`config.mk`:
```
export PLATFORM = ihp-sg13g2
export DESIGN_NAME = sync_fifo
export DESIGN_NICKNAME = d
export VERILOG_FILES = /design/src/rtl/sync_fifo.sv
export SDC_FILE = /design/constraint.sdc
export NUM_CORES = 1
export LEC_CHECK = 0
export BUFFER_PORTS_ARGS = -buffer_cell sg13g2_buf_2
export CAP_MARGIN = 20
export CORE_UTILIZATION = 46
export DETAILED_ROUTE_END_ITERATION = 10
export PLACE_DENSITY = 0.75
export RECOVER_POWER = 50
export SYNTH_ARGS = -nofsm -noshare
export SYNTH_HDL_FRONTEND = slang
export SYNTH_SLANG_ARGS = --single-unit
```
`constraint.sdc`:
```
create_clock -name clk -period 1.78 [get_ports clk]
set_clock_uncertainty 0.2 [all_clocks]
set_input_delay 0.356 -clock clk [delete_from_list [all_inputs] [get_ports clk]]
set_output_delay 0.356 -clock clk [all_outputs]
set_load 0.01 [all_outputs]
```
`src/rtl/sync_fifo.sv`:
```
// Single-clock FIFO with registered read data and count-decoded status flags.
// Define SYNC_FIFO_ERR_EN to add sticky overflow/underflow error outputs.
module sync_fifo #(
    parameter int DATA_WIDTH   = 32,
    parameter int DEPTH        = 16,
    parameter int AFULL_LEVEL  = DEPTH - 2,
    parameter int AEMPTY_LEVEL = 2
) (
    input  logic                  clk,
    input  logic                  rst_n,
    input  logic [DATA_WIDTH-1:0] wdata,
    input  logic                  wen,
    output logic                  full,
    output logic                  almost_full,
    output logic [DATA_WIDTH-1:0] rdata,
    output logic                  rvalid,
    input  logic                  ren,
    output logic                  empty,
    output logic                  almost_empty
`ifdef SYNC_FIFO_ERR_EN
    ,
    output logic                  overflow,
    output logic                  underflow
`endif
);

    localparam int PTR_W = $clog2(DEPTH);
    localparam int CNT_W = $clog2(DEPTH + 1);

    logic [DATA_WIDTH-1:0] mem_q [DEPTH];
    logic [PTR_W-1:0]      wr_ptr_q, wr_ptr_d;
    logic [PTR_W-1:0]      rd_ptr_q, rd_ptr_d;
    logic [CNT_W-1:0]      count_q, count_d;
    logic [DATA_WIDTH-1:0] rdata_q, rdata_d;
    logic                  rvalid_q, rvalid_d;
    logic                  wr_accept, rd_accept;

    // Flags come straight from the registered count, so they never glitch.
    assign full         = (count_q == CNT_W'(DEPTH));
    assign empty        = (count_q == '0);
    assign almost_full  = (count_q >= CNT_W'(AFULL_LEVEL));
    assign almost_empty = (count_q <= CNT_W'(AEMPTY_LEVEL));
    assign rdata        = rdata_q;
    assign rvalid       = rvalid_q;

    assign wr_accept = wen && !full;
    assign rd_accept = ren && !empty;

    always_comb begin
        wr_ptr_d = wr_ptr_q;
        rd_ptr_d = rd_ptr_q;
        count_d  = count_q;
        rdata_d  = rdata_q;
        rvalid_d = rd_accept;
        if (wr_accept) begin
            wr_ptr_d = wr_ptr_q + PTR_W'(1);
        end
        if (rd_accept) begin
            rd_ptr_d = rd_ptr_q + PTR_W'(1);
            rdata_d  = mem_q[rd_ptr_q];
        end
        case ({wr_accept, rd_accept})
            2'b10:   count_d = count_q + CNT_W'(1);
            2'b01:   count_d = count_q - CNT_W'(1);
            default: count_d = count_q;
        endcase
    end

    // Storage is intentionally left out of reset.
    always_ff @(posedge clk) begin
        if (wr_accept) begin
            mem_q[wr_ptr_q] <= wdata;
        end
    end

    always_ff @(posedge clk or negedge rst_n) begin
        if (!rst_n) begin
            wr_ptr_q <= '0;
            rd_ptr_q <= '0;
            count_q  <= '0;
            rdata_q  <= '0;
            rvalid_q <= 1'b0;
        end else begin
            wr_ptr_q <= wr_ptr_d;
            rd_ptr_q <= rd_ptr_d;
            count_q  <= count_d;
            rdata_q  <= rdata_d;
            rvalid_q <= rvalid_d;
        end
    end

`ifdef SYNC_FIFO_ERR_EN
    logic overflow_q, overflow_d;
    logic underflow_q, underflow_d;

    always_comb begin
        overflow_d  = overflow_q  || (wen && full);
        underflow_d = underflow_q || (ren && empty);
    end

    always_ff @(posedge clk or negedge rst_n) begin
        if (!rst_n) begin
            overflow_q  <= 1'b0;
            underflow_q <= 1'b0;
        end else begin
            overflow_q  <= overflow_d;
            underflow_q <= underflow_d;
        end
    end

    assign overflow  = overflow_q;
    assign underflow = underflow_q;
`endif

endmodule

```
==> results of run 1 <==
## timing repair
item / CTS / global route
endpoints found under the setup margin: 18 / 32
pin swaps: 0 / 2
setup buffers: 0 / 3
endpoints found under the hold margin: 3 / 2
hold buffers: 3 / 2
resized for setup: 2 / 6
## critical path, cell delays in order, from the launching register on
cell and delay [ns]:
dfrbpq_1 0.24, nor2b_1 0.27, and4_1 0.28, buf_1 0.26, buf_8 0.16, mux2_1 0.17
## area by class of cell
| class | count | area [um2] |
|---|---|---|
| inverters | 4 | 21.8 |
| flip-flops and latches | 558 | 27300 |
| clock inverters | 1 | 7.26 |
| repair buffers | 351 | 3520 |
| multi-input cells | 905 | 17000 |
| clock buffers | 97 | 4400 |
| fillers | 5022 | 45800 |
| tie cells | 512 | 3720 |
## state kept, by name, indices dropped and copies added, names as in the netlist
name and count:
wr_ptr_q 4, rdata 32, count_q 5, mem_q 512
rvalid 1, rd_ptr_q 4
## cell usage after synthesis (12+ instances only)
| cell type | instances |
|---|---|
| buf_1 | 91 |
| nand3_1 | 13 |
| dfrbpq_1 | 558 |
| nor2b_1 | 38 |
| a21oi_1 | 37 |
| buf_16 | 12 |
| buf_8 | 56 |
| mux4_1 | 128 |
| a221oi_1 | 32 |
| mux2_1 | 545 |
| buf_2 | 24 |
| buf_4 | 17 |
| nor2_1 | 68 |
## metal layers
| metal | vias to the layer above | global-route usage [%] | wire, um |
|---|---|---|---|
| Metal1 | 7684 | - | - |
| Metal2 | 6921 | 20.7 | 44300 |
| Metal3 | 133 | 13.7 | 36800 |
| Metal4 | 0 | 0.0899 | 1020 |
| Metal5 | - | 0 | 0 |
## power groups by stage
stage                     sequential (mW)  combinational [mW]  clock [mW]
final                                27.7                13.7        11.7
after global routing                 28.2                14.8        12.2
after CTS                            27.7                14.0        11.8
after detailed placement             27.8                13.8           0
after global placement               27.6                13.6           0
after floorplan                      26.8                11.2           0
## worst max-delay path by stage
stage	endpoint	startpoint	cells past startpoint	slack, ns
2_1_floorplan	mem_q[3][10]$_DFFE_PP_	wen	7	0.35
3_3_place_gp	mem_q[3][12]$_DFFE_PP_	wen	7	0.07
3_5_place_dp	rdata[0]$_DFFE_PN0P_	rd_ptr_q[3]$_DFFE_PN0P_	7	-0.13
4_1_cts	rdata[28]$_DFFE_PN0P_	rd_ptr_q[3]$_DFFE_PN0P_	8	0.03
5_1_grt	mem_q[1][16]$_DFFE_PP_	count_q[0]$_DFFE_PN0P_	7	-0.002
6_report	mem_q[11][25]$_DFFE_PP_	wr_ptr_q[3]$_DFFE_PN0P_	5	0.08
## cells by family (layout without fill, tap and decap cells)
logic type	count (synthesis)	in the layout	share of synthesized area [%]
other	1	512	0.0153
AOI/OAI and AO/OA	76	76	1.84
buffers and inverters	204	453	6.35
muxes	673	673	31.2
and+or+nand+nor	145	145	2.63
xor gates and xnor gates	11	11	0.337
DFF	558	558	57.7
## metrics by stage
step / util (%) / power [mW] / cell area (um2) / std cells / hold WS, ns
after global placement: 50.9 / 41.1 / 51900 / 2321 / 0.100
after floorplan: - / 38.0 / 51100 / 2179 / 0.0985
after CTS: 55.3 / 53.5 / 56300 / 2423 / 0.00509
final: 55.1 / 53.1 / 56000 / 2428 / 0.0556
after global routing: 55.1 / 55.2 / 56000 / 2428 / 0.00118
after detailed placement: 51.0 / 41.6 / 51900 / 2322 / 0.101
## placed cells by master, fill, tap and decap left out, types with 2 or more instances in the layout
master and n:
dfrbpq_1 556, mux2_1 545, tiehi 512, buf_1 191, mux4_1 128, buf_16 97, buf_2 95, nor2_1 68
nor2b_1 38, a21oi_1 37, buf_8 35, a221oi_1 32, buf_4 25, nand3_1 13, xnor2_1 7, nand2_1 5
o21ai_1 5, and4_1 5, dlygate4sd3_1 5, inv_1 4, xor2_1 4, and2_1 3, nand4_1 3, nor3_1 2
nand2b_1 2, dfrbpq_2 2
==> results.py, run 1 <==
metrics = {
    "critical_path": {
        "r2r_cells": 5,
        "critical_path_required_ns": 1.78,
        "path_max_fanout": 8,
        "end_kind": "flop",
        "critPathKind": "reg -> reg",
        "r2r_start": "wr_ptr_q[3]$_DFFE_PN0P_",
        "worst_ep_arrival_time_ns": 1.71,
        "r2r_slack_ns": 0.08,
        "reg2reg_to": "mem_q[11][25]$_DFFE_PP_",
        "startpoint_type": "flop",
    },
    "pwr": {
        "seqPwrFrac_pct": 52.1,
        "ir_worst_vdd_mv": 12.1,
        "swShare_pct": 21.0,
        "internal_power_mw": 42.0,
        "clkPwrFrac_pct": 22.0,
        "power_density_nw_per_um2": 948,
        "power_switching_mw": 11.1,
        "pwr-share-comb_pct": 25.9,
        "cellLeakagePower_nw": 3300,
    },
    "synth": {
        "yosysUniqueCellTypes": 32,
        "synth_area_um2": 47400,
        "yosys_warnings": 1,
        "ys.flop_type": "dfrbpq_1",
        "syn_avg_cell_area_um2": 28.4,
        "ys_ff_latch": 558,
        "synth.area.top_cells": "dfrbpq_1, mux2_1, mux4_1",
        "yosys.area.top_type": "dfrbpq_1",
        "yosysSeqAreaShare_pct": 57.7,
        "syn-instance-count": 1668,
        "synth_top_area_share_pct": 57.7,
    },
    "drt": {
        "drtAntennaViolNets": 0,
        "drc_errors": 0,
        "vias": 14700,
        "drt_pass1_iterations": 4,
        "routed_wl_um": 82100,
        "drt_iter0_drc": 634,
        "wire_per_inst_um": 33.8,
        "detail_route.vias_per_cell": 6.07,
    },
    "worst_hold_path": {
        "hold_path_end": "mem_q[5][1]$_DFFE_PP_",
        "hold_class": "in -> reg",
        "hold_depth": 2,
        "min_from": "wdata[1]",
    },
    "timing": {
        "drv_fanout": 1,
        "setup_tns_ns": 0,
        "finalSetupViolations": 0,
        "fmax_mhz": 587,
        "finalHoldViolations": 0,
        "tightest_slew_ns": 0.383,
        "setup_slack_ns": 0.0762,
        "layout_min_cycle_time_ns": 1.70,
        "slew_headroom_pct": 84.7,
        "period_share_pct": 95.7,
        "maxSlewViolCount": 0,
    },
    "floorplanning": {
        "core_area_um2": 102000,
        "design.portCount": 73,
        "well_tap_count": 0,
        "fp.dieH_um": 356,
        "dieArea_um2": 127000,
        "rows": 84,
        "start_util_pct": 46.6,
        "die_width_um": 356,
    },
    "finish": {
        "drive_gt1_share_pct": 10.6,
        "synthToLayoutAreaGrowth_pct": 18.2,
        "num-nets-final": 2455,
        "diodes": 0,
    },
    "global_routing": {
        "track_usage_pct": 8.46,
        "grt_pass1_vias": 16300,
        "grt_pass1_wl_um": 126000,
        "gr-total-overflow": 0,
        "antenna_found_initial": 0,
        "grt_max_degree": 17,
    },
    "placement": {
        "io_buffers": 72,
        "dp_hpwl_um": 60500,
        "gp_congestion": 0.479,
        "dpl_worst_slack_ns": -0.126,
    },
    "clocking": {
        "cts_htree_levels": 4,
        "numCtsBuffers": 87,
        "clock_sinks": 558,
        "clk_latency_ns": 0.32,
        "cts_root_buffer": "buf_16",
        "ctsLongestPathBuffers": 3,
        "path_clk_slew_ns": 0.02,
        "cts_tree": "done",
    },
    "run_status": {
        "status": "complete, but fails checks",
        "violations": "fanout limit",
    },
    "job": {
        "maxCapViolCount": 0,
    },
}
No activity file was read; power rests on OpenSTA's default activity.
==> inputs of run 2 (changes only) <==
--- a/constraint.sdc
+++ b/constraint.sdc
@@ -3,3 +3,3 @@
 set_input_delay 0.356 -clock clk [delete_from_list [all_inputs] [get_ports clk]]
 set_output_delay 0.356 -clock clk [all_outputs]
-set_load 0.01 [all_outputs]
+set_load 0.1 [all_outputs]
==> run 2 against run 1 <==
Against the previous run:
- final cell count unchanged
- sequential power barely moved
- die area unchanged
- register-to-register slack about the same
- global-route usage is the same
- flip-flop and latch count unchanged
- maximum frequency up 0.46%
- critical endpoint unchanged
- first-iteration DRC count grew 2.1%
- combinational power up 10%
- largest cell class unchanged
- the run still ends with fanout limit unresolved
==> results.py, run 2 (synthesis results as in run 1) <==
metrics = {
    "critical_path": {
        "slowest_delay_ns": 0.29,
        "path_cells": "nor2b_1, and4_1, buf_1, buf_8, mux2_1",
        "end_kind": "flop",
        "r2r_cells": 5,
        "reg2reg_to": "mem_q[11][25]$_DFFE_PP_",
        "r2r_start": "wr_ptr_q[3]$_DFFE_PN0P_",
        "crit_path_top_delay_cell": "and4_1",
        "critPathBufInv": 2,
        "critical-path-top-delay-family": "simple AND/OR/NAND/NOR gates",
        "path_max_fanout": 8,
        "startpoint_type": "flop",
        "worst_ep_arrival_time_ns": 1.70,
        "crit_path_end": "mem_q[11][25]$_DFFE_PP_",
        "r2r_slack_ns": 0.08,
        "crit_start": "wr_ptr_q[3]$_DFFE_PN0P_",
        "critical_path_required_ns": 1.78,
        "critPathKind": "reg -> reg",
        "path_depth": 5,
    },
    "timing": {
        "slew_headroom_pct": 81.5,
        "setup_slack_ns": 0.0840,
        "finalHoldViolations": 0,
        "period_share_pct": 95.3,
        "fmax_mhz": 590,
        "layout_min_cycle_time_ns": 1.70,
        "maxSlewViolCount": 0,
        "finalSetupViolations": 0,
        "drv_fanout": 1,
        "tightest_slew_ns": 0.463,
    },
    "placement": {
        "gp_congestion": 0.479,
        "dp_hpwl_um": 60500,
        "io_buffers": 72,
        "postPlaceCellArea_um2": 51900,
        "dpl_worst_slack_ns": -0.126,
        "dp_cells": 2322,
    },
    "floorplanning": {
        "design.portCount": 73,
        "well_tap_count": 0,
        "dieArea_um2": 127000,
        "die_width_um": 356,
        "fp.dieH_um": 356,
        "rows": 84,
        "start_util_pct": 46.6,
        "core_area_um2": 102000,
    },
    "finish": {
        "diodes": 0,
        "stdcell_count": 2428,
        "final_area_um2": 56100,
        "finish.utilization_pct": 55.1,
        "largest_register": "mem_q",
        "mostFrequentLayoutCells": "dfrbpq_1, mux2_1, tiehi",
        "drive_gt1_share_pct": 10.6,
        "fill_cells": 5017,
        "largest_reg_flops": 512,
        "synthToLayoutAreaGrowth_pct": 18.4,
        "num-nets-final": 2455,
        "final_common_cell": "dfrbpq_1",
    },
    "global_routing": {
        "grt_pass1_vias": 16300,
        "antenna_found_initial": 0,
        "track_usage_pct": 8.46,
        "grt_max_degree": 17,
        "gr-total-overflow": 0,
        "grt_pass1_wl_um": 126000,
    },
    "drt": {
        "wire_per_inst_um": 33.8,
        "drt_iter0_drc": 647,
        "vias": 14700,
        "drc_errors": 0,
        "routed_wl_um": 82100,
        "detail_route.vias_per_cell": 6.07,
        "drt_pass1_iterations": 4,
        "drtAntennaViolNets": 0,
    },
    "pwr": {
        "swShare_pct": 22.8,
        "power_switching_mw": 12.4,
        "power_density_nw_per_um2": 970,
        "ir_worst_vdd_mv": 12.1,
        "fin_total_pwr_mw": 54.4,
        "internal_power_mw": 42.0,
        "clkPwrFrac_pct": 21.5,
        "cellLeakagePower_nw": 3300,
        "seqPwrFrac_pct": 50.9,
        "pwr-share-comb_pct": 27.7,
    },
    "worst_hold_path": {
        "hold_class": "in -> reg",
    },
    "clocking": {
        "ctsLongestPathBuffers": 3,
        "numCtsBuffers": 87,
        "cts_tree": "done",
        "cts_htree_levels": 4,
        "cts_root_buffer": "buf_16",
        "clock_sinks": 558,
        "clk_latency_ns": 0.33,
        "path_clk_slew_ns": 0.02,
    },
    "run_status": {
        "status": "complete, but fails checks",
        "violations": "fanout limit",
    },
    "job": {
        "maxCapViolCount": 0,
    },
}
[run 2: cell count changes in the layout (fill, tap and decap cells not counted)]
cell	change
buf_1	-1
buf_2	-3
buf_4	+1
buf_8	+3
[run 2: metal layers]
layer | global-route usage (%) | routed length, um | vias up | part of all wire (%)
Metal5 | 0 | 10 | - | 0.012
Metal4 | 0.0899 | 730 | 4 | 0.89
Metal3 | 13.7 | 36800 | 136 | 45
Metal2 | 20.7 | 44600 | 6922 | 54
Metal1 | - | - | 7680 | -
[run 2: worst min path at each step]
stage                       startpoint                       to  slack, ns  depth (start not counted)
5_1_grt                      wdata[10]  mem_q[15][10]$_DFFE_PP_      0.001                          2
2_1_floorplan  mem_q[11][13]$_DFFE_PP_  mem_q[11][13]$_DFFE_PP_        0.1                          1
4_1_cts                       wdata[1]    mem_q[5][1]$_DFFE_PP_      0.005                          2
3_5_place_dp     rdata[19]$_DFFE_PN0P_    rdata[19]$_DFFE_PN0P_       0.10                          2
6_report                      wdata[1]    mem_q[5][1]$_DFFE_PP_       0.06                          2
3_3_place_gp      rdata[9]$_DFFE_PN0P_     rdata[9]$_DFFE_PN0P_       0.10                          2
[run 2: metrics by stage]
stage                     TNS (ns)  hold WS (ns)
after detailed placement    -0.832         0.101
after global routing      -0.00241       0.00118
after CTS                        0       0.00509
final                            0        0.0572
after floorplan                  0        0.0985
after global placement           0         0.100
[run 2: power groups by stage]
stage          sequential (mW)  combinational [mW]  clock (mW)
2_1_floorplan             28.0                11.3           0
3_3_place_gp              27.6                14.8           0
3_5_place_dp              27.8                15.1           0
4_1_cts                   27.7                15.3        11.8
5_1_grt                   28.2                16.1        12.2
6_report                  27.7                15.1        11.7
[run 2: what timing repair did]
| item | in CTS | in global routing |
|---|---|---|
| setup buffers | 0 | 3 |
| gates resized for setup | 4 | 12 |
| setup endpoints to repair | 20 | 36 |
| hold buffers | 3 | 2 |
| pin swaps | 0 | 2 |
| endpoints found under the hold margin | 3 | 2 |
[run 2: cell type report]
cell class              instances  area [um2]  area share [%]
tie cells                     512        3720            6.62
multi-input cells             905       17000            30.4
inverters                       4        21.8          0.0388
clock inverters                 1        7.26          0.0129
flip-flops and latches        558       27300            48.7
clock buffers                  97        4400            7.84
repair buffers                351        3570            6.36
==> inputs of run 3 (changes only) <==
ABC_AREA = 1   (was unset)
==> run 3 against run 2 <==
Against the previous run:
- the flow still finishes with violations (fanout limit)
- first-iteration DRC count grew 110%
- global-route usage grew 1.9 points
- sequential power shrank 5%
- register-to-register slack gained 0.03 ns
- non-clock buffer count grew 184
- largest cell class unchanged
- largest power group unchanged
==> results.py, run 3 <==
metrics = {
    "run_status": {
        "status": "complete, but fails checks",
        "violations": "fanout limit",
    },
    "floorplanning": {
        "dieArea_um2": 132000,
        "well_tap_count": 0,
        "fp.dieH_um": 363,
        "design.portCount": 73,
        "start_util_pct": 46.5,
        "core_area_um2": 106000,
        "die_width_um": 363,
        "rows": 86,
    },
    "synth": {
        "syn-instance-count": 3124,
        "ys.flop_type": "dfrbpq_1",
        "synthXorXnorAreaFrac_pct": 0.147,
        "yosysSeqAreaShare_pct": 55.3,
        "ys_ff_latch": 558,
        "yosys_warnings": 1,
        "yosysMostFrequentCell": "nand2_1",
        "yosys.area.top_type": "dfrbpq_1",
        "synth_area_um2": 49500,
        "syn_avg_cell_area_um2": 15.8,
        "synth-compound-area-share_pct": 11.5,
        "synth_simple_gate_area_share_pct": 24.7,
        "synth.area.top_cells": "dfrbpq_1, nand2_1, o21ai_1",
        "yosysUniqueCellTypes": 23,
        "synthMuxAreaShare_pct": 0.0367,
        "synth_comb_area_leader": "simple AND/OR/NAND/NOR gates",
        "synth_common_cells": "nand2_1, dfrbpq_1, o21ai_1, nand3_1, nand2b_1",
        "synth_top_area_share_pct": 55.3,
    },
    "drt": {
        "routed_wl_um": 106000,
        "wire_per_inst_um": 26.5,
        "drt_pass1_iterations": 5,
        "detail_route.vias_per_cell": 5.72,
        "drtAntennaViolNets": 0,
        "drc_errors": 0,
        "drt_iter0_drc": 1374,
        "vias": 22900,
    },
    "clocking": {
        "numCtsBuffers": 87,
        "clk_latency_ns": 0.34,
        "ctsLongestPathBuffers": 3,
        "cts_root_buffer": "buf_16",
        "path_clk_slew_ns": 0.02,
        "clock_sinks": 558,
        "cts_tree": "done",
        "cts_htree_levels": 4,
        "cts_setup_buffers": 0,
    },
    "finish": {
        "synthToLayoutAreaGrowth_pct": 18.8,
        "ff_latch_area_um2": 27300,
        "largest_register": "mem_q",
        "num-nets-final": 4032,
        "drive_gt1_share_pct": 7.64,
        "finish.utilization_pct": 55.2,
        "mostFrequentLayoutCells": "nand2_1, dfrbpq_1, o21ai_1",
        "largest_reg_flops": 512,
        "fill_cells": 5842,
        "final_common_cell": "nand2_1",
        "stdcell_count": 4005,
        "multiInputGateArea_um2": 18000,
        "diodes": 0,
    },
    "timing": {
        "fmax_mhz": 579,
        "finalHoldViolations": 0,
        "drv_fanout": 1,
        "maxSlewViolCount": 0,
        "period_share_pct": 97.0,
        "rsz0062_at_grt": "yes",
        "layout_min_cycle_time_ns": 1.73,
        "tightest_slew_ns": 0.509,
        "finalSetupViolations": 0,
        "hold_ws_ns": 0.0600,
        "slew_headroom_pct": 79.7,
        "setup_tns_ns": 0,
    },
    "placement": {
        "dp_cells": 3905,
        "gp_congestion": 0.471,
        "dp_hpwl_um": 79900,
        "io_buffers": 72,
    },
    "pwr": {
        "internal_power_mw": 37.6,
        "power_switching_mw": 15.0,
        "ir_worst_vdd_mv": 35.5,
        "seqPwrFrac_pct": 50.2,
        "power_density_nw_per_um2": 896,
        "cellLeakagePower_nw": 3320,
        "pwr-share-comb_pct": 27.3,
        "clkPwrFrac_pct": 22.4,
        "swShare_pct": 28.5,
    },
    "critical_path": {
        "path_max_fanout": 8,
        "end_kind": "asynchronous set/reset pin",
        "r2r_slack_ns": 0.11,
        "startpoint_type": "primary input",
        "critical_path_required_ns": 1.69,
        "worst_ep_arrival_time_ns": 1.64,
        "critPathKind": "in -> async",
    },
    "global_routing": {
        "track_usage_pct": 10.4,
        "grt_max_degree": 17,
        "gr-total-overflow": 0,
        "grt_pass1_vias": 23000,
        "grt_pass1_wl_um": 161000,
        "antenna_found_initial": 0,
    },
    "worst_hold_path": {
        "hold_class": "in -> reg",
    },
    "job": {
        "maxCapViolCount": 0,
    },
}
-- run 3: cell count changes after synthesis, sizes merged, moves of 18 or more --
cell	change
inv	+115
mux4	-128
nand3	+267
nand2b	+136
o21ai	+525
a21oi	+58
a221oi	-32
nand2	+917
mux2	-544
nor2	+60
nor2b	+18
nor3	+23
buf	+63
-- run 3: timing repair --
item | 4_1_cts | 5_1_grt
hold buffers | 2 | 0
gates resized for setup | 0 | 5
endpoints found under the setup margin | 0 | 19
endpoints found under the hold margin | 2 | 0
-- run 3: power groups by stage --
| stage | clock network, mW | logic, mW | registers, mW |
|---|---|---|---|
| floorplan | 0 | 9.61 | 26.8 |
| global placement | 0 | 13.8 | 26.4 |
| detailed placement | 0 | 14.2 | 26.5 |
| CTS | 11.8 | 14.3 | 26.4 |
| global route | 12.3 | 16.0 | 26.8 |
| finish | 11.8 | 14.4 | 26.4 |
-- run 3: layout make-up --
cell class | count | area share [%]
Inverter | 119 | 1.11
Clock buffer | 97 | 7.49
Tie cell | 512 | 6.33
Sequential cell | 558 | 46.5
Timing Repair Buffer | 535 | 7.86
Multi-Input combinational cell | 2183 | 30.6
Clock inverter | 1 | 0.0124
-- run 3: worst paths after layout --
kind / cells after the start / startpoint / endpoint
min in group asynchronous: 2 / rst_n / rvalid$_DFF_PN0_
worst min register to register: 2 / mem_q[0][22]$_DFFE_PP_ / mem_q[0][22]$_DFFE_PP_
worst max-delay path: 4 / rst_n / rdata[14]$_DFFE_PN0P_
worst min-delay path: 3 / wdata[18] / mem_q[13][18]$_DFFE_PP_
max in group clk: 11 / rd_ptr_q[1]$_DFFE_PN0P_ / rdata[4]$_DFFE_PN0P_
worst max register to register: 11 / rd_ptr_q[1]$_DFFE_PN0P_ / rdata[4]$_DFFE_PN0P_
-- run 3: routing by layer --
metal	GRT usage [%]	routed length [um]	share of wire, %	up-vias
Metal5	0	77	0.073	-
Metal4	0.202	4030	3.8	6
Metal3	17.3	48300	46	582
Metal2	24.7	53500	50	10500
Metal1	-	-	-	11800
-- run 3: kinds of logic after synthesis --
logic type,count (synthesis)
multiplexers,1
other,1
buffers and inverters,382
AND/OR/NAND/NOR,1549
flip-flops,558
XOR/XNOR,5
AO/OA/AOI/OAI,628
-- run 3: through the flow --
stage          area (um2)  setup slack [ns]  power, mW
2_1_floorplan       53200             0.201       36.4
3_3_place_gp        54300            0.0737       40.2
3_5_place_dp        54400            0.0590       40.7
4_1_cts             58800            0.0625       52.6
5_1_grt             58700          -0.00816       55.1
6_report            58700            0.0527       52.6
-- run 3: critical path: stages --
cell	delay, ns
dlygate4sd3_1	0.34
buf_1	0.18
buf_1	0.39
buf_1	0.37
